**src/rtl/regfile_pkg.sv**
```systemverilog
// Shared defaults and word/index types for the decode-stage register file
// and its pending scoreboard.
package regfile_pkg;
    localparam int DATA_WIDTH_DEF = 16;
    localparam int ADDR_WIDTH_DEF = 3;
    localparam int NUM_READ_MAX   = 4;

    typedef logic [ADDR_WIDTH_DEF-1:0] reg_idx_t;
    typedef logic [DATA_WIDTH_DEF-1:0] word_t;
endpackage

```
**src/rtl/regfile_bypass_sb_pend_scoreboard.sv**
```systemverilog
// Per-register pending bits: decode marks a destination as pending and a
// writeback to that index clears it; a same-edge set beats the clear.
module pend_scoreboard
    import regfile_pkg::*;
#(
    parameter int ADDR_WIDTH = ADDR_WIDTH_DEF,
    parameter bit ZERO_REG   = 1'b0
) (
    input  logic                       clk,
    input  logic                       rst,
    input  logic                       set_pend_en,
    input  logic [ADDR_WIDTH-1:0]      set_pend_addr,
    input  logic                       wr_en0,
    input  logic [ADDR_WIDTH-1:0]      wr_addr0,
    input  logic                       wr_en1,
    input  logic [ADDR_WIDTH-1:0]      wr_addr1,
    output logic [(2**ADDR_WIDTH)-1:0] pend_o
);
    localparam int DEPTH = 2**ADDR_WIDTH;

    logic [DEPTH-1:0] pend_q;
    logic [DEPTH-1:0] pend_d;

    // Next-state pending vector; register 0 is never marked when hardwired.
    always_comb begin
        pend_d = pend_q;
        for (int i = 0; i < DEPTH; i++) begin
            if (set_pend_en && (set_pend_addr == ADDR_WIDTH'(i)) && !(ZERO_REG && (i == 0))) begin
                pend_d[i] = 1'b1;
            end else if ((wr_en0 && (wr_addr0 == ADDR_WIDTH'(i))) ||
                         (wr_en1 && (wr_addr1 == ADDR_WIDTH'(i)))) begin
                pend_d[i] = 1'b0;
            end else begin
                pend_d[i] = pend_q[i];
            end
        end
    end

    // Pending state register.
    always_ff @(posedge clk or posedge rst) begin
        if (rst) begin
            pend_q <= {DEPTH{1'b0}};
        end else begin
            pend_q <= pend_d;
        end
    end

    assign pend_o = pend_q;
endmodule

```
**src/rtl/regfile_bypass_sb.sv**
```systemverilog
// Decode-stage register file: two writeback ports, NUM_READ combinational
// read ports with optional same-cycle bypass, and a RAW pending scoreboard.
module regfile_bypass_sb
    import regfile_pkg::*;
#(
    parameter int DATA_WIDTH = DATA_WIDTH_DEF,
    parameter int ADDR_WIDTH = ADDR_WIDTH_DEF,
    parameter int NUM_READ   = 2,
    parameter int BYPASS     = 1,
    parameter int ZERO_REG   = 0
) (
    input  logic                           clk,
    input  logic                           rst,
    input  logic                           wr_en0,
    input  logic [ADDR_WIDTH-1:0]          wr_addr0,
    input  logic [DATA_WIDTH-1:0]          wr_data0,
    input  logic                           wr_en1,
    input  logic [ADDR_WIDTH-1:0]          wr_addr1,
    input  logic [DATA_WIDTH-1:0]          wr_data1,
    input  logic [NUM_READ*ADDR_WIDTH-1:0] rd_addr,
    output logic [NUM_READ*DATA_WIDTH-1:0] rd_data,
    output logic [NUM_READ-1:0]            rd_pending,
    input  logic                           set_pend_en,
    input  logic [ADDR_WIDTH-1:0]          set_pend_addr,
    output logic                           wr_conflict
);
    localparam int DEPTH = 2**ADDR_WIDTH;
    localparam bit BYP   = (BYPASS != 0);
    localparam bit ZR    = (ZERO_REG != 0);
    localparam logic [ADDR_WIDTH-1:0] IDX0 = {ADDR_WIDTH{1'b0}};

    logic [DATA_WIDTH-1:0] mem_q [DEPTH];
    logic                  wr_conflict_q;
    logic                  wr_conflict_d;
    logic                  we0_s;
    logic                  we1_s;
    logic [DEPTH-1:0]      pend_s;

    if ((NUM_READ < 1) || (NUM_READ > NUM_READ_MAX)) begin : g_bad_num_read
        $error("regfile_bypass_sb: NUM_READ must be within 1..NUM_READ_MAX");
    end

    // Writes to a hardwired register 0 are dropped before they reach storage or conflict detection.
    assign we0_s         = wr_en0 && !(ZR && (wr_addr0 == IDX0));
    assign we1_s         = wr_en1 && !(ZR && (wr_addr1 == IDX0));
    assign wr_conflict_d = we0_s && we1_s && (wr_addr0 == wr_addr1);

    // Register storage; port 1 is written last so it wins on a shared index.
    always_ff @(posedge clk or posedge rst) begin
        if (rst) begin
            for (int i = 0; i < DEPTH; i++) begin
                mem_q[i] <= {DATA_WIDTH{1'b0}};
            end
            wr_conflict_q <= 1'b0;
        end else begin
            if (we0_s) begin
                mem_q[wr_addr0] <= wr_data0;
            end
            if (we1_s) begin
                mem_q[wr_addr1] <= wr_data1;
            end
            wr_conflict_q <= wr_conflict_d;
        end
    end

    assign wr_conflict = wr_conflict_q;

    pend_scoreboard #(
        .ADDR_WIDTH (ADDR_WIDTH),
        .ZERO_REG   (ZR)
    ) u_pend_scoreboard (
        .clk           (clk),
        .rst           (rst),
        .set_pend_en   (set_pend_en),
        .set_pend_addr (set_pend_addr),
        .wr_en0        (wr_en0),
        .wr_addr0      (wr_addr0),
        .wr_en1        (wr_en1),
        .wr_addr1      (wr_addr1),
        .pend_o        (pend_s)
    );

    for (genvar k = 0; k < NUM_READ; k++) begin : g_rd
        logic [ADDR_WIDTH-1:0] ra_s;
        logic [DATA_WIDTH-1:0] rdata_s;
        logic                  rpend_s;
        logic                  clr_hit_s;

        assign ra_s      = rd_addr[k*ADDR_WIDTH +: ADDR_WIDTH];
        assign clr_hit_s = (wr_en0 && (wr_addr0 == ra_s)) || (wr_en1 && (wr_addr1 == ra_s));

        // Read mux: hardwired zero, then port-1 bypass, port-0 bypass, storage.
        always_comb begin
            if (ZR && (ra_s == IDX0)) begin
                rdata_s = {DATA_WIDTH{1'b0}};
            end else if (BYP && !rst && we1_s && (wr_addr1 == ra_s)) begin
                rdata_s = wr_data1;
            end else if (BYP && !rst && we0_s && (wr_addr0 == ra_s)) begin
                rdata_s = wr_data0;
            end else begin
                rdata_s = mem_q[ra_s];
            end
        end

        // A clearing write this cycle hides the pending bit because its data is forwarded.
        always_comb begin
            if (BYP && clr_hit_s) begin
                rpend_s = 1'b0;
            end else begin
                rpend_s = pend_s[ra_s];
            end
        end

        assign rd_data[k*DATA_WIDTH +: DATA_WIDTH] = rdata_s;
        assign rd_pending[k]                       = rpend_s;
    end
endmodule

```
**config.mk**
```make
export PLATFORM = asap7
export DESIGN_NAME = regfile_bypass_sb
export DESIGN_NICKNAME = d
export VERILOG_FILES = /design/src/rtl/regfile_pkg.sv /design/src/rtl/regfile_bypass_sb_pend_scoreboard.sv /design/src/rtl/regfile_bypass_sb.sv
export SDC_FILE = /design/constraint.sdc
export NUM_CORES = 1
export LEC_CHECK = 0
export BUFFER_PORTS_ARGS = -buffer_cell BUFx4_ASAP7_75t_R
export CAP_MARGIN = 15
export CORE_MARGIN = 3
export CORE_UTILIZATION = 60
export CORNER = TC
export CTS_CLUSTER_SIZE = 24
export DETAILED_ROUTE_END_ITERATION = 16
export HOLD_SLACK_MARGIN = 10.0
export PLACE_DENSITY = 0.85
export SYNTH_ARGS = -nofsm -noshare
export SYNTH_HDL_FRONTEND = slang
export SYNTH_SLANG_ARGS = --single-unit
```
**constraint.sdc**
```tcl
# times in ps, capacitances in fF
create_clock -name clk -period 1010 [get_ports clk]
set_clock_uncertainty 15 [all_clocks]
set_input_delay 50.5 -clock clk [delete_from_list [all_inputs] [get_ports clk]]
set_output_delay 50.5 -clock clk [all_outputs]
set_load 1 [all_outputs]
```
**asap7_excerpts/config.mk**
```make
# Some lines of asap7/config.mk
# The design's config.mk overrides what is set with ?=.
export DONT_USE_CELLS          = *x1p*_ASAP7* *xp*_ASAP7*
export DONT_USE_CELLS          += SDF* ICG*
export IO_PLACER_H             ?= M4
export IO_PLACER_V             ?= M5
export MIN_ROUTING_LAYER       ?= M2
export MIN_CLK_ROUTING_LAYER   ?= M4
export MAX_ROUTING_LAYER       ?= M7
```
**asap7_excerpts/tech.lef**
```lef
# Some lines of asap7/lef/asap7_tech_1x_201209.lef
LAYER M2
  TYPE ROUTING ;
  DIRECTION HORIZONTAL ;
  WIDTH 0.018 ;
  PITCH 0.045 0.036 ;
END M2
LAYER M3
  TYPE ROUTING ;
  DIRECTION VERTICAL ;
  PITCH 0.036 ;
  WIDTH 0.018 ;
END M3
LAYER M4
  TYPE ROUTING ;
  DIRECTION HORIZONTAL ;
  PITCH 0.048 ;
  WIDTH 0.024 ;
END M4
LAYER M5
  TYPE ROUTING ;
  DIRECTION VERTICAL ;
  PITCH 0.048 ;
  WIDTH 0.024 ;
END M5
LAYER M6
  TYPE ROUTING ;
  DIRECTION HORIZONTAL ;
  PITCH 0.064 ;
  WIDTH 0.032 ;
END M6
LAYER M7
  TYPE ROUTING ;
  DIRECTION VERTICAL ;
  PITCH 0.064 ;
  WIDTH 0.032 ;
  TYPE ROUTING ;
  DIRECTION VERTICAL ;
END M7
# Some lines of asap7/lef/asap7sc7p5t_28_R_1x_220121a.lef
SITE asap7sc7p5t
  CLASS CORE ;
  SIZE 0.054 BY 0.270 ;
END asap7sc7p5t
```
**asap7_excerpts/setRC.tcl**
```tcl
# Some lines of asap7/setRC.tcl
# Resistance in kohm and capacitance in fF, per um of wire. Final timing uses extracted values instead.
set_layer_rc -layer M2 -resistance 4.62311E-02 -capacitance 1.84542E-01
set_layer_rc -layer M3 -resistance 3.63251E-02 -capacitance 1.53955E-01
set_layer_rc -layer M4 -resistance 2.03083E-02 -capacitance 1.89434E-01
set_layer_rc -layer M5 -resistance 1.93005E-02 -capacitance 1.71593E-01
set_layer_rc -layer M6 -resistance 1.18619E-02 -capacitance 1.76146E-01
set_layer_rc -layer M7 -resistance 1.25311E-02 -capacitance 1.47030E-01
set_wire_rc -signal -resistance 3.23151E-02 -capacitance 1.73323E-01
set_wire_rc -clock -resistance 5.13971E-02 -capacitance 1.44549E-01
```
**asap7_excerpts/cells.lib**
```liberty
/* Excerpt of the cell library that the flow read, with its values unchanged. Cells: for some kinds
   of gate, the type with the most total area after synthesis of the first run. It also covers part
   of the worst setup path after layout of the first run. Delay tables are given for some arcs of
   that path, cut to the rows and columns near its slews and loads. Of an arc's conditions, only
   those that set its delay on the path are kept. Units and nominal conditions, the same in each
   file, are given once. Everything else is left out. */
/* asap7/lib/NLDM/asap7sc7p5t_AO_RVT_TT_nldm_211120.lib.gz */
library (asap7sc7p5t_AO_RVT_TT_nldm_211120) {
  delay_model : table_lookup;
  capacitive_load_unit (1,ff);
  leakage_power_unit : "1pW";
  time_unit : "1ps";
  voltage_unit : "1V";
  nom_temperature : 25;
  nom_voltage : 0.7;
  operating_conditions (PVT_0P7V_25C) {
    process : 1;
    temperature : 25;
    voltage : 0.7;
  }
  lu_table_template (delay_template_7x7_x1) {
    variable_1 : input_net_transition;
    variable_2 : total_output_net_capacitance;
  }
  cell (AO21x1_ASAP7_75t_R) {
    area : 0.08748;
    pin (Y) {
      direction : output;
      function : "(A1 * A2) + (B)";
      max_capacitance : 46.08;
      timing () {
        related_pin : "B";
        timing_sense : positive_unate;
        timing_type : combinational;
        when : "(!A1 * A2)";
        cell_fall (delay_template_7x7_x1) {
          index_1 ("5, 10, 20");
          index_2 ("0.72, 1.44");
          values ( \
            "20.81, 23.8612", \
            "22.0584, 25.1099", \
            "24.6174, 27.6486" \
          );
        }
      }
    }
    pin (A1) {
      direction : input;
      capacitance : 0.556025;
    }
    pin (A2) {
      direction : input;
      capacitance : 0.57002;
    }
    pin (B) {
      direction : input;
      capacitance : 0.570737;
    }
  }
  cell (AOI21x1_ASAP7_75t_R) {
    area : 0.11664;
    leakage_power () {
      value : 126.959;
    }
    pin (Y) {
      direction : output;
      function : "(!A1 * !B) + (!A2 * !B)";
      max_capacitance : 23.04;
    }
    pin (A1) {
      direction : input;
      capacitance : 1.11252;
    }
    pin (A2) {
      direction : input;
      capacitance : 0.963289;
    }
    pin (B) {
      direction : input;
      capacitance : 1.13437;
    }
  }
}
/* asap7/lib/NLDM/asap7sc7p5t_INVBUF_RVT_TT_nldm_220122.lib.gz */
library (asap7sc7p5t_INVBUF_RVT_TT_nldm_211120) {
  lu_table_template (delay_template_7x7_x1) {
    variable_1 : input_net_transition;
    variable_2 : total_output_net_capacitance;
  }
  cell (BUFx4_ASAP7_75t_R) {
    area : 0.10206;
    pin (Y) {
      direction : output;
      function : "A";
      max_capacitance : 184.32;
      timing () {
        related_pin : "A";
        timing_sense : positive_unate;
        timing_type : combinational;
        cell_rise (delay_template_7x7_x1) {
          index_1 ("5, 10");
          index_2 ("46.08, 92.16");
          values ( \
            "69.2477, 115.287", \
            "71.0026, 117.017" \
          );
        }
      }
    }
    pin (A) {
      direction : input;
      capacitance : 0.538751;
    }
  }
}
/* asap7/lib/NLDM/asap7sc7p5t_OA_RVT_TT_nldm_211120.lib.gz */
library (asap7sc7p5t_OA_RVT_TT_nldm_211120) {
  lu_table_template (delay_template_7x7_x1) {
    variable_1 : input_net_transition;
    variable_2 : total_output_net_capacitance;
  }
  cell (OA211x2_ASAP7_75t_R) {
    area : 0.11664;
    leakage_power () {
      value : 158.446;
    }
    pin (Y) {
      direction : output;
      function : "(A1 * B * C) + (A2 * B * C)";
      max_capacitance : 92.16;
    }
    pin (A1) {
      direction : input;
      capacitance : 0.488092;
    }
    pin (A2) {
      direction : input;
      capacitance : 0.516908;
    }
    pin (B) {
      direction : input;
      capacitance : 0.393812;
    }
    pin (C) {
      direction : input;
      capacitance : 0.404454;
    }
  }
  cell (OA22x2_ASAP7_75t_R) {
    area : 0.1458;
    pin (Y) {
      direction : output;
      function : "(A1 * B1) + (A1 * B2) + (A2 * B1) + (A2 * B2)";
      max_capacitance : 92.16;
      timing () {
        related_pin : "B1";
        timing_sense : positive_unate;
        timing_type : combinational;
        when : "(A1 * !A2 * !B2)";
        cell_fall (delay_template_7x7_x1) {
          index_1 ("5, 10");
          index_2 ("1.44, 2.88");
          values ( \
            "26.0569, 29.742", \
            "27.3962, 31.08" \
          );
        }
      }
    }
    pin (A1) {
      direction : input;
      capacitance : 0.547235;
    }
    pin (A2) {
      direction : input;
      capacitance : 0.585863;
    }
    pin (B1) {
      direction : input;
      capacitance : 0.500152;
    }
    pin (B2) {
      direction : input;
      capacitance : 0.554659;
    }
  }
}
/* asap7/lib/NLDM/asap7sc7p5t_SEQ_RVT_TT_nldm_220123.lib */
library (asap7sc7p5t_SEQ_RVT_TT_nldm_220123) {
  cell (DFFASRHQNx1_ASAP7_75t_R) {
    area : 0.37908;
    leakage_power () {
      value : 288.555;
    }
    pin (QN) {
      direction : output;
      function : "IQN";
      max_capacitance : 46.08;
    }
    pin (CLK) {
      direction : input;
      capacitance : 0.462899;
    }
    pin (D) {
      direction : input;
      capacitance : 0.561679;
    }
    pin (RESETN) {
      direction : input;
      capacitance : 0.73979;
    }
    pin (SETN) {
      direction : input;
      capacitance : 1.07945;
    }
    ff (IQN,IQNN) {
      clear : "!SETN";
      clocked_on : "CLK";
      next_state : "!D";
      preset : "!RESETN";
    }
  }
}
/* asap7/lib/NLDM/asap7sc7p5t_SIMPLE_RVT_TT_nldm_211120.lib.gz */
library (asap7sc7p5t_SIMPLE_RVT_TT_nldm_211120) {
  lu_table_template (delay_template_7x7_x1) {
    variable_1 : input_net_transition;
    variable_2 : total_output_net_capacitance;
  }
  cell (NAND2x1_ASAP7_75t_R) {
    area : 0.08748;
    leakage_power () {
      value : 91.2355;
    }
    pin (Y) {
      direction : output;
      function : "(!A) + (!B)";
      max_capacitance : 46.08;
      timing () {
        related_pin : "B";
        timing_sense : negative_unate;
        timing_type : combinational;
        cell_fall (delay_template_7x7_x1) {
          index_1 ("160, 320");
          index_2 ("0.72, 1.44");
          values ( \
            "19.2702, 26.6206", \
            "21.6028, 31.7518" \
          );
        }
      }
    }
    pin (A) {
      direction : input;
      capacitance : 0.990183;
    }
    pin (B) {
      direction : input;
      capacitance : 0.990331;
    }
  }
}
```
After elaboration in Yosys (flattened, before gate mapping)
Cells that the tools add are included.
{ "word_totals": {"reg_bits": 137, "latchBits": 0, "ram_bits": 0, "rom_bits": 0, "in_bits": 52, "out_inout_bits": 35, "word_cells": 155, "n_memories": 0} }
{ "classes": {"n_addsub": 0, "mul": 0, "div_mod_pow": 0, "n_lt_le_gt_ge": 8, "n_eq_ne": 26, "shifts": 0, "muxes": 40, "bitwise": 4, "reduce_logical": 60} }
{ "op_table": {"columns": ["operator", "n"], "rows": [
  ["128-bit bitwise mux", 2],
  ["128-bit two-way mux", 2],
  ["16-bit two-way mux", 10],
  ["16-bit binary-select mux with 3-bit select", 2],
  ["16-bit demux with 3-bit select", 2],
  ["1-bit logical AND", 38],
  ["3-bit == test (second input constant)", 12],
  ["1-bit two-way mux", 20],
  ["3-bit by 2-bit == test with 1-bit output (second input constant)", 6],
  ["4-bit greater-or-equal comparator (second input constant)", 4],
  ["3-bit inverter with 4-bit output", 4],
  ["2-bit nonzero test", 8],
  ["3-bit == test", 5],
  ["1-bit logical OR", 10],
  ["3-bit by 1-bit == test with 1-bit output (second input constant)", 3],
  ["3-bit zero test", 3],
  ["3-bit by 4-bit less-than comparator with 1-bit output (second input constant)", 2],
  ["4-bit by 1-bit less-than comparator with 1-bit output (second input constant)", 2],
  ["1-bit binary-select mux with 3-bit select", 2],
  ["1-bit zero test", 1]
]} }

Logic depth before layout (Yosys ltp)
Gate-level depths: netlist of the first run.
{ "logic_depth": {"depth_word": 9, "ltp_mapped": 8, "mapped_depth_nobuf": 5} }

Hierarchy
A second synthesis of the first run with hierarchy kept.
{ "unflattened": {"hier_cells": 1288, "area_unflattened_um2": 162.757} }
{ "modules_own_cells": {"columns": ["mod", "n_inst", "cells_each", "area_each_um2", "seq_area_each_um2"], "rows": [
  ["regfile_bypass_sb", 1, 1231, 155.685, 48.901],
  ["pend_scoreboard", 1, 57, 7.071, 3.033]
]} }

Worst setup path before layout of the first run
No wires, ideal clock.
{ "synth_timing": {"path_kind": "input to output", "from": "input rst", "to": "output rd_data[10]", "arrival_ps": 631.6, "required_time_ps": 944.5, "slack_ps": 312.9, "cell_stages": 5, "n_path_buf": 1, "path_cell_list": "INVx1 -> NAND2x1 -> BUFx3 -> OA21x2 -> OA22x2"} }
{ "synth_via": {"elab_chain_cells": 5, "word_cells_on_any_way": 7, "cone_classes": "mux (2); reduce/logical (5)"} }
{ "synth_rtl": {"columns": ["item", "line", "text"], "rows": [
  ["start, declared", "regfile_bypass_sb.sv:13", "input logic rst,"],
  ["1-bit zero test (no source line) *", null, null],
  ["1-bit logical AND (2 in series)", "regfile_bypass_sb.sv:98", "end else if (BYP && !rst && we0_s && (wr_addr0 == ra_s)) begin"],
  ["16-bit two-way mux", "regfile_bypass_sb.sv:98", null],
  ["16-bit two-way mux *", "regfile_bypass_sb.sv:96", "end else if (BYP && !rst && we1_s && (wr_addr1 == ra_s)) begin"],
  ["end, declared", "regfile_bypass_sb.sv:21", "output logic [NUM_READ*DATA_WIDTH-1:0] rd_data,"]
]} }
Every way passes the cells marked *; elsewhere a longest branch is shown, timed or not.

Worst setup path in the final report of the first run
{ "layout_timing": {"from": "input rd_addr[3]", "to": "output rd_data[29]"} }
{ "layout_via": {"elab_chain_cells": 6, "word_cells_on_any_way": 10, "cone_classes": "eq/ne (2); mux (5); bitwise (1); reduce/logical (2)"} }
{ "layout_rtl": {"columns": ["item", "line", "text"], "rows": [
  ["start, declared", "regfile_bypass_sb.sv:20", "input logic [NUM_READ*ADDR_WIDTH-1:0] rd_addr,"],
  ["3-bit inverter with 4-bit output (not written as such)", "regfile_bypass_sb.sv:101", "rdata_s = mem_q[ra_s];"],
  ["16-bit binary-select mux with 3-bit select", "regfile_bypass_sb.sv:101", null],
  ["16-bit two-way mux (not written as such) (2 in series)", "regfile_bypass_sb.sv:101", null],
  ["16-bit two-way mux", "regfile_bypass_sb.sv:98", null],
  ["16-bit two-way mux *", "regfile_bypass_sb.sv:96", null]
]} }
Every way passes the cells marked *; elsewhere a longest branch is shown, timed or not. The select of a mux whose other input is x is not followed.

The excerpt's cells in the synthesized netlist of the first run
{ "synth_cell_usage": {"columns": ["cell_type", "n", "total_area_um2"], "rows": [
  ["DFFASRHQNx1", 137, 51.934],
  ["OA211x2", 190, 22.162],
  ["NAND2x1", 252, 22.045],
  ["AOI21x1", 79, 9.215],
  ["AO21x1", 82, 7.173],
  ["OA22x2", 23, 3.353],
  ["types not in the excerpt (24)", 537, 45.446],
  ["all cells", 1300, 161.328]
]} }

Cell delays on the worst setup path of the routed design of the first run
Extracted parasitics: loads include the wires, and delays are computed at the effective capacitance, not at the whole load.
{ "layout_launch": {"path_kind": "input to output", "port_arrival_ps": 50.5} }
{ "layout_arcs": {"columns": ["cell_type", "pins", "edges", "input_wire_delay_ps", "in_slew_ps", "load_fF", "cell_delay_ps"], "rows": [
  ["BUFx4", "A -> Y", "rise -> rise", 0.1, 0.2, 47.87, 58.2],
  ["BUFx3", "A -> Y", "rise -> rise", 21.5, 139.1, 71.27, 127.0],
  ["NAND2x1", "B -> Y", "rise -> fall", 20.9, 238.9, 0.74, 20.6],
  ["OA211x2", "C -> Y", "fall -> fall", 0.1, 36.9, 0.90, 47.0],
  ["AO21x1", "B -> Y", "fall -> fall", 0.1, 18.0, 1.22, 26.1],
  ["OA21x2", "A2 -> Y", "fall -> fall", 0.2, 14.2, 0.55, 24.3],
  ["OA22x2", "B1 -> Y", "fall -> fall", 0.0, 8.3, 1.15, 26.2],
  ["BUFx4", "A -> Y", "fall -> fall", 0.2, 12.1, 1.48, 26.8]
]} }
{ "layout_path_end": {"arrival_ps": 450.1, "required_time_ps": 944.5, "slack_ps": 494.4} }

==> impl_metrics.csv, run 1 <==
group,metric,value,unit
sta,slew_viol_final,0,
detailed_routing,wl_m2,1410,um
floorplanning,die_x,22.4,um
power_and_ir_drop,peakVddDrop,2.37,mV
synth,synth-simple-area-share,20.1,%
clock_tree,cts_tree,"done",
hold_path,whs_path_depth,4,
clock_tree,post-cts-setup-buffer-count,0,
cells_and_area,antenna_cells,0,
cells_and_area,final_cell_mix,"NAND2x1, OA211x2, DFFASRHQNx1, TIEHIx1, INVx1",
detailed_routing,drc,0,
cells_and_area,nets,1528,
critical_path,path_class,"primary input to output pin",
critical_path,rr_endpoint,"u_pend_scoreboard.pend_o[0]",
critical_path,end_kind,"output pin",
hold_path,worstHoldStart,"wr_data0[11]",
synth,synth_area_leaders,"DFFASRHQNx1, OA211x2, NAND2x1",
sta,finalSetupTns,0,ps
placement,placedCellCount,1518,
detailed_routing,drt_iter0_markers,418,
synth,ys_warn_count,1,
clock_tree,insertion_delay,85,ps
critical_path,critPathLaunchType,"primary input",
floorplanning,initial_utilization,61.9,%
cells_and_area,final_common_cell,"NAND2x1",
placement,dp_hpwl,3090,um
clock_tree,clock-sinks,137,
critical_path,worstReg2RegStart,"u_pend_scoreboard.pend_o[0]",
grt,grt_overflow,0,
critical_path,slowest_delay,127,ps
power_and_ir_drop,p_per_area,3440,nW/um^2
detailed_routing,dr_wl_m4,856,um
cells_and_area,nFillCells,1304,
grt,grt_pass1_wl,6660,um
critical_path,crit_family,"buffers and inverters",
power_and_ir_drop,leakage,129,nW
floorplanning,rows,59,
placement,placed_area,170,um^2
synth,yosys.area_share.xor_xnor,1.49,%
sta,hold_violations,0,
detailed_routing,dr_wl_m3,2050,um
critical_path,r2r_setup_slack,828,ps
detailed_routing,wl,4470,um
critical_path,path_cells,"BUFx4, BUFx3, NAND2x1, OA211x2, AO21x1, OA21x2, OA22x2, BUFx4",
cells_and_area,final_area,181,um^2
clock_tree,cts_max_path_buffers,2,
clock_tree,cts-buffers-inserted,17,
synth,syn_avg_cell_area,0.124,um^2
run_status,status,"completed",
critical_path,cpMaxStageDelayCell,"BUFx3",
synth,netlist_instances,1300,
detailed_routing,detail_route.wl_per_cell,2.78,um
critical_path,reg2reg_depth,4,
sta,setup_viol_count_final,0,
synth,synth_top_area_share,32.2,%
hold_path,min_path_type,"primary input to flop",
clock_tree,cts-root-buf,"BUFx4",
synth,synth_area,161,um^2
sta,grt_setup_unrepaired,"false",
sta,tightest_slew,243,ps
critical_path,path_buf_inv,3,
synth,synth-compound-area-share,35.9,%
grt,grt_start_max_net_pins,81,
clock_tree,cts.repair.resized,0,
cells_and_area,finalNonFillerCells,1607,
critical_path,path_max_fanout,80,
sta,period_share,51.1,%
detailed_routing,drtAntennaViolNets,0,
placement,port_buffers,86,
detailed_routing,vias,13779,
synth,yosys.area.top_type,"DFFASRHQNx1",
critical_path,critPathArrivalTime,450,ps
synth,yosys.area_share.adder,0,%
synth,synth_comb_area_leader,"compound AO/OA/AOI/OAI gates",
detailed_routing,first_pass_iters,4,
floorplanning,ios,87,
sta,min_period,516,ps
flow_run,maxCapViolCount,0,
cells_and_area,syn_to_final_growth,12.1,%
sta,max_freq,1940,MHz
synth,ys_ff_latch,137,
clock_tree,htreeDepth,4,
cells_and_area,regArea,51.9,um^2
placement,gp_congestion,0.613,
critical_path,required,945,ps
floorplanning,coreArea,261,um^2
floorplanning,die_area,502,um^2
sta,relSlewSlack,24.0,%
synth,synth_seq_area_share,32.2,%
hold_path,holdPathEnd,"mem_q[91]",
floorplanning,die_h,22.4,um
sta,hold_ws,11.0,ps
cells_and_area,multi_input_area,92.8,um^2
cells_and_area,drive_above_1_share,38.0,%
grt,grt.total_usage,10.3,%
synth,synth_cell_types,30,
detailed_routing,vias_per_cell,8.57,
clock_tree,clk_pin_slew,19,ps
critical_path,worst_path_most_repeated_cell,"BUFx4",
grt,grt_pass1_vias,11651,
[routing by layer]
layer | vias up | part of all wire [%] | global-route usage (%)
M4 | 130 | 19 | 3.48
M7 | - | 0 | 0
M5 | 0 | 3.5 | 2.67
M3 | 1465 | 46 | 19.4
M2 | 7434 | 31 | 24.6
M1 | 4750 | - | -
M6 | 0 | 0 | 0
[worst register-to-register path: stages, from the launching register on]
cell,delay (ps)
DFFASRHQNx1,63
OA33x2,43
BUFx2,22
INVx1,8
BUFx2,17
[power by group]
part | switching [mW] | internal, mW
registers | 0.0336 | 0.189
logic | 0.102 | 0.127
clock network | 0.0884 | 0.0817
total | 0.224 | 0.398
[stage by stage]
stage / util [%] / worst slack [ps] / total power [mW]
final: 69.4 / 494 / 0.623
after detailed placement: 65.1 / 510 / 0.447
after global placement: 65.1 / 520 / 0.443
after global routing: 69.4 / 492 / 0.638
after floorplan: - / 313 / 0.406
after CTS: 69.3 / 514 / 0.619
[registers in the layout, summed over array words and instances, names as in the netlist]
name / flops
u_pend_scoreboard.pend_o: 8
wr_conflict: 1
mem_q: 128
[cell families after synthesis]
family	count (synthesis)
AND/OR/NAND/NOR	364
XOR/XNOR	15
buffers and inverters	265
flip-flops	137
other	1
AO/OA/AOI/OAI	518
[timing repair]
action,4_1_cts,5_1_grt
hold buffers,54,3
hold endpoints to repair,204,4
endpoints found under the setup margin,0,0
[synth_stat cells, drive strengths merged]
library cell  number
OR5                1
AND5               1
OA22              23
TIEHI              1
OA21             111
BUF              133
AND3              15
NAND2            252
AO33               4
XNOR2              8
AND4              12
AND2              14
OR2               19
INV              132
AO21              82
DFFASRHQN        137
OA33               2
AO221             25
XOR2               7
AOI21             79
OR3               14
OR4               14
OA211            190
NOR2              22
AO32               2
[area by class of cell]
| class | count | area share (%) |
|---|---|---|
| well taps | 118 | 1.90 |
| repair buffers | 154 | 7.68 |
| flip-flops and latches | 137 | 28.7 |
| clock buffers | 17 | 1.86 |
| clock inverters | 15 | 1.98 |
| multi-input cells | 897 | 51.3 |
| tie cells | 137 | 3.31 |
| inverters | 132 | 3.23 |
[worst max path at each step]
stage | cells past startpoint | start | end | slack, ps
floorplan | 5 | rst | rd_data[10] | 313
global placement | 8 | rd_addr[0] | rd_data[15] | 520
detailed placement | 8 | rd_addr[0] | rd_data[15] | 510
CTS | 8 | rd_addr[0] | rd_data[15] | 514
global route | 8 | rd_addr[0] | rd_data[15] | 492
finish | 8 | rd_addr[3] | rd_data[29] | 494
No activity file was read; power rests on OpenSTA's default activity.
==> run 2, diff against run 1 <==
ABC_AREA = 1   (was default)
clock period = 500 ps   (was 1010 ps; I/O delays follow)
==> impl_metrics.csv, run 2 <==
group,metric,value,unit
clock_tree,hold_buffers,154,
critical_path,critPathArrivalTime,348,ps
cells_and_area,syn_to_final_growth,12.6,%
critical_path,reg2reg_depth,3,
synth,post-synth-top-count-cell,"NOR2x1",
clock_tree,clk_pin_slew,16,ps
synth,syn_avg_cell_area,0.132,um^2
floorplanning,initial_utilization,61.0,%
floorplanning,ios,87,
critical_path,critPathLaunchType,"primary input",
hold_path,worstHoldStart,"wr_data1[5]",
critical_path,worstReg2RegStart,"mem_q[88]",
sta,hold_violations,0,
synth,yosys.area.top_type,"DFFASRHQNx1",
clock_tree,post-cts-setup-buffer-count,0,
detailed_routing,drt_iter0_markers,305,
critical_path,path_max_fanout,31,
power_and_ir_drop,p_per_area,6060,nW/um^2
cells_and_area,largest_register_ff_count,128,
sta,min_period,388,ps
grt,grt_pass1_vias,13507,
hold_path,whs_path_depth,5,
placement,placed_area,191,um^2
run_status,status,"completed",
power_and_ir_drop,intPower,0.766,mW
synth,yosys.area_share.adder,0,%
critical_path,end_kind,"output pin",
power_and_ir_drop,p_seq_share,37.2,%
clock_tree,cts-buffers-inserted,17,
synth,synth_cell_types,37,
synth,async_reset_ff_share,100,%
clock_tree,insertion_delay,86,ps
grt,grt_pass1_wl,8000,um
cells_and_area,final_cell_mix,"NOR2x1, OAI21x1, BUFx2",
sta,slew_viol_final,0,
critical_path,path_class,"primary input to output pin",
synth,ys_top_cells_by_count,"NOR2x1, OAI21x1, DFFASRHQNx1",
cells_and_area,antenna_cells,0,
cells_and_area,final_common_cell,"NOR2x1",
sta,grt_setup_unrepaired,"false",
power_and_ir_drop,leakage,140,nW
sta,period_share,77.6,%
clock_tree,cts-root-buf,"BUFx4",
clock_tree,cts_max_path_buffers,2,
floorplanning,rows,64,
sta,finalSetupTns,0,ps
cells_and_area,largest-register,"mem_q",
detailed_routing,wl,5420,um
detailed_routing,vias,15211,
hold_path,holdPathEnd,"mem_q[53]",
synth,synth-compound-area-share,38.5,%
detailed_routing,drc,0,
placement,dp_hpwl,3450,um
grt,grt_start_max_net_pins,60,
sta,relSlewSlack,20.6,%
synth,synth_area_leaders,"DFFASRHQNx1, NOR2x1, OAI21x1",
detailed_routing,detail_route.wl_per_cell,2.97,um
synth,synth_flop_cell,"DFFASRHQNx1",
floorplanning,die_x,23.5,um
synth,ys_ff_latch,137,
synth,synth-simple-area-share,22.0,%
synth,synth_top_area_share,28.2,%
critical_path,r2r_setup_slack,334,ps
grt,grt_use_m2,24.1,%
detailed_routing,drtAntennaViolNets,0,
sta,fin_ws,112,ps
power_and_ir_drop,sw_frac_of_total,39.1,%
sta,max_freq,2580,MHz
sta,hold_ws,13.1,ps
synth,netlist_instances,1399,
synth,synth_area,184,um^2
grt,grt.total_usage,11.5,%
grt,grt_overflow,0,
critical_path,crit_start,"rd_addr[4]",
critical_path,required,460,ps
flow_run,maxCapViolCount,0,
floorplanning,die_h,23.5,um
grt,use_m3,23.8,%
cells_and_area,drive_above_1_share,24.5,%
cells_and_area,nets,1738,
clock_tree,clock-sinks,137,
power_and_ir_drop,switching_power,0.492,mW
sta,setup_viol_count_final,0,
power_and_ir_drop,pwr-share-comb,36.9,%
placement,gp_congestion,0.603,
floorplanning,die_area,554,um^2
placement,dpl_worst_slack,132,ps
power_and_ir_drop,power_frac_clock,25.9,%
clock_tree,htreeDepth,4,
synth,ys_warn_count,1,
synth,synth_seq_area_share,28.2,%
clock_tree,cts_tree,"done",
sta,tightest_slew,254,ps
grt,grtUsagem4,4.68,%
clock_tree,cts.repair.resized,0,
power_and_ir_drop,peakVddDrop,2.70,mV
placement,port_buffers,86,
cells_and_area,final_area,208,um^2
critical_path,rr_endpoint,"mem_q[88]",
grt,busiest_layer,"M2",
floorplanning,coreArea,302,um^2
synth,synth_comb_area_leader,"compound AO/OA/AOI/OAI gates",
synth,yosys.area_share.xor_xnor,1.59,%
detailed_routing,vias_per_cell,8.33,
hold_path,min_path_type,"primary input to flop",
detailed_routing,first_pass_iters,4,
## run 2: cell count changes in the layout (fill, tap and decap cells not counted), sizes merged, moves of 13 or more
cell   change
OR2       -19
BUF      +116
OR4       -14
AO21      +42
AND3      -13
NAND2    -206
AO221     -21
OA21     -103
OA211    -190
INV       -46
OAI22    +111
NOR2     +330
OAI21    +246
## run 2: how the worst max path moves through the flow
stage,to,cells past startpoint,slack (ps)
6_report,rd_data[30],9,112
5_1_grt,rd_data[3],9,103
4_1_cts,rd_data[3],9,118
3_5_place_dp,mem_q[85],7,132
3_3_place_gp,mem_q[24],7,138
2_1_floorplan,rd_data[4],6,108
## run 2: cells by family (layout without fill, tap and decap cells)
group,after synthesis,count (layout)
other,1,137
AND/OR/NAND/NOR,423,423
AO/OA/AOI/OAI,603,603
XOR/XNOR,18,18
buffers and inverters,217,380
flip-flops,137,137
## run 2: critical path: stages
cell	delay, ps
BUFx4	47
INVx2	65
BUFx6f	49
OAI21x1	18
NOR2x1	17
OAI22x1	18
NOR2x1	16
OAI21x1	22
BUFx4	29
## run 2: area by class of cell
class / count / area (um^2)
Clock buffer: 22 / 4.30
Clock inverter: 9 / 0.758
Fill cell: 1531 / 94.7
Inverter: 84 / 4.23
Multi-Input combinational cell: 1044 / 114
Sequential cell: 137 / 51.9
Tap cell: 128 / 3.73
Tie cell: 137 / 5.99
Timing Repair Buffer: 265 / 22.2
## run 2: power by group through the flow
| stage | Clock (mW) | Sequential [mW] | Combinational [mW] |
|---|---|---|---|
| 4_1_cts | 0.322 | 0.466 | 0.459 |
| 5_1_grt | 0.334 | 0.471 | 0.483 |
| 6_report | 0.326 | 0.468 | 0.464 |
| 2_1_floorplan | 0 | 0.458 | 0.360 |
| 3_5_place_dp | 0 | 0.471 | 0.426 |
| 3_3_place_gp | 0 | 0.470 | 0.419 |
## run 2: metrics by stage
stage | total power, mW | cells | utilization (%)
floorplan | 0.818 | 1535 | -
global placement | 0.890 | 1638 | 63.2
detailed placement | 0.897 | 1638 | 63.2
CTS | 1.25 | 1823 | 68.6
global route | 1.29 | 1826 | 68.7
finish | 1.26 | 1826 | 68.7
## run 2: layer usage
metal / vias up / wire length (um)
M7: - / 0
M6: 2 / 0
M5: 4 / 221
M4: 187 / 992
M3: 1580 / 2700
M2: 8235 / 1500
M1: 5203 / -
==> run 3, diff against run 2 <==
clock period = 380 ps   (was 500 ps; I/O delays follow)
==> impl_metrics.csv, run 3 (synthesis results as in run 2) <==
group,metric,value,unit
sta,hold_violations,0,
detailed_routing,wl_m2,1480,um
cells_and_area,largest_register_ff_count,128,
detailed_routing,wl,5510,um
placement,placed_area,192,um^2
critical_path,reg2reg_depth,3,
critical_path,slowest_delay,43,ps
detailed_routing,dr_wl_m3,2800,um
detailed_routing,first_pass_iters,4,
critical_path,critPathLaunchType,"primary input",
clock_tree,hold_buffers,170,
clock_tree,cts_tree,"done",
clock_tree,cts.repair.resized,0,
critical_path,required,346,ps
flow_run,maxCapViolCount,0,
cells_and_area,syn_to_final_growth,14.1,%
power_and_ir_drop,intPower,1.01,mW
placement,dp_hpwl,3470,um
floorplanning,die_x,23.5,um
detailed_routing,detail_route.wl_per_cell,2.98,um
cells_and_area,finalNonFillerCells,1849,
floorplanning,ios,87,
placement,dpl_worst_slack,45.8,ps
clock_tree,post-cts-setup-buffer-count,0,
grt,grt_pass1_vias,13896,
clock_tree,htreeDepth,4,
clock_tree,cts-buffers-inserted,17,
critical_path,path_buf_inv,3,
critical_path,path_class,"primary input to output pin",
grt,grt_overflow,0,
cells_and_area,final_common_cell,"NOR2x1",
sta,finalSetupTns,0,ps
sta,fin_ws,19.7,ps
critical_path,critPathArrivalTime,326,ps
grt,grt.total_usage,11.8,%
detailed_routing,vias,15359,
floorplanning,die_area,554,um^2
sta,setup_viol_count_final,0,
cells_and_area,antenna_cells,0,
clock_tree,clock-sinks,137,
critical_path,cp_num_cells,8,
power_and_ir_drop,switching_power,0.662,mW
critical_path,path_cells,"BUFx4, BUFx6f, OAI21x1, NOR2x1, OAI22x1, NOR2x1, OAI21x1, BUFx4",
cells_and_area,largest-register,"mem_q",
cells_and_area,final_area,210,um^2
critical_path,crit_family,"buffers and inverters",
cells_and_area,drive_above_1_share,25.5,%
power_and_ir_drop,leakage,143,nW
placement,gp_congestion,0.606,
floorplanning,die_h,23.5,um
cells_and_area,final_cell_mix,"NOR2x1, OAI21x1, BUFx2",
grt,grt_start_max_net_pins,80,
sta,relSlewSlack,3.62,%
clock_tree,cts_max_path_buffers,2,
placement,port_buffers,86,
sta,slew_viol_final,0,
detailed_routing,drtAntennaViolNets,0,
power_and_ir_drop,p_seq_share,36.9,%
power_and_ir_drop,power_frac_clock,26.5,%
detailed_routing,drc,0,
run_status,status,"completed",
floorplanning,initial_utilization,61.0,%
grt,grt_pass1_wl,8200,um
sta,grt_setup_unrepaired,"false",
hold_path,min_path_type,"primary input to flop",
power_and_ir_drop,pwr-share-comb,36.6,%
critical_path,cpMaxStageDelayCell,"OAI21x1",
placement,placedCellCount,1647,
detailed_routing,dr_wl_m4,989,um
detailed_routing,drt_iter0_markers,373,
sta,max_freq,2780,MHz
cells_and_area,nets,1760,
sta,hold_ws,14.0,ps
critical_path,end_kind,"output pin",
hold_path,whs_path_depth,5,
power_and_ir_drop,p_per_area,7960,nW/um^2
sta,period_share,94.8,%
power_and_ir_drop,peakVddDrop,3.20,mV
floorplanning,coreArea,302,um^2
clock_tree,clk_pin_slew,16,ps
critical_path,path_max_fanout,75,
floorplanning,rows,64,
clock_tree,cts-root-buf,"BUFx4",
cells_and_area,nFillCells,1549,
power_and_ir_drop,sw_frac_of_total,39.5,%
detailed_routing,vias_per_cell,8.31,
sta,min_period,360,ps
sta,tightest_slew,308,ps
clock_tree,insertion_delay,85,ps
==> run 3: cell count changes in the layout (fill, tap and decap cells not counted) <==
| cell | before | now |
|---|---|---|
| BUFx2 | 157 | 171 |
| INVx3 | 9 | 6 |
| BUFx3 | 21 | 23 |
| CKINVDCx5p33 | 0 | 2 |
| INVx6 | 1 | 0 |
| INVx5 | 1 | 4 |
| BUFx10 | 18 | 20 |
| BUFx6f | 1 | 8 |
| BUFx8 | 3 | 0 |
==> run 3: final cells by class <==
type / instances / area [um^2] / area share, %
Sequential cell: 137 / 51.9 / 24.7
Tap cell: 128 / 3.73 / 1.77
Clock inverter: 10 / 1.37 / 0.652
Clock buffer: 22 / 4.26 / 2.02
Inverter: 84 / 4.23 / 2.01
Timing Repair Buffer: 287 / 24.3 / 11.6
Tie cell: 137 / 5.99 / 2.85
Multi-Input combinational cell: 1044 / 114 / 54.4
==> run 3: power groups by stage <==
stage               registers, mW  logic, mW  clock network [mW]
global route                0.621      0.640               0.454
detailed placement          0.620      0.560                   0
CTS                         0.614      0.608               0.438
global placement            0.619      0.553                   0
floorplan                   0.602      0.474                   0
finish                      0.618      0.614               0.444
==> run 3: worst paths after layout <==
| path | start | endpoint | slack, ps |
|---|---|---|---|
| min in group asynchronous | rst | wr_conflict | 20 |
| min reg2reg | mem_q[113] | mem_q[113] | 44 |
| min | wr_data1[13] | mem_q[29] | 14 |
| max reg2reg | mem_q[58] | mem_q[58] | 211 |
| max | rd_addr[0] | rd_data[11] | 20 |
| max in group asynchronous | rst | mem_q[1] | 218 |
==> run 3: routing by layer <==
layer,up-vias,part of all wire [%],global-route usage [%]
M7,-,0,0
M6,0,0.22,0
M5,7,4.2,3.37
M4,218,18,3.90
M3,1641,51,25.0
M2,8245,27,24.5
M1,5248,-,-
==> run 3: tightest hold or removal path, delay by kind of cell <==
kind            cells  cell delay, ps
compound gates      1              26
buf+inv             4              83
==> run 3: stage by stage <==
step | power (mW) | utilization (%)
2_1_floorplan | 1.08 | -
3_3_place_gp | 1.17 | 63.6
3_5_place_dp | 1.18 | 63.6
4_1_cts | 1.66 | 69.6
5_1_grt | 1.72 | 69.6
6_report | 1.67 | 69.6
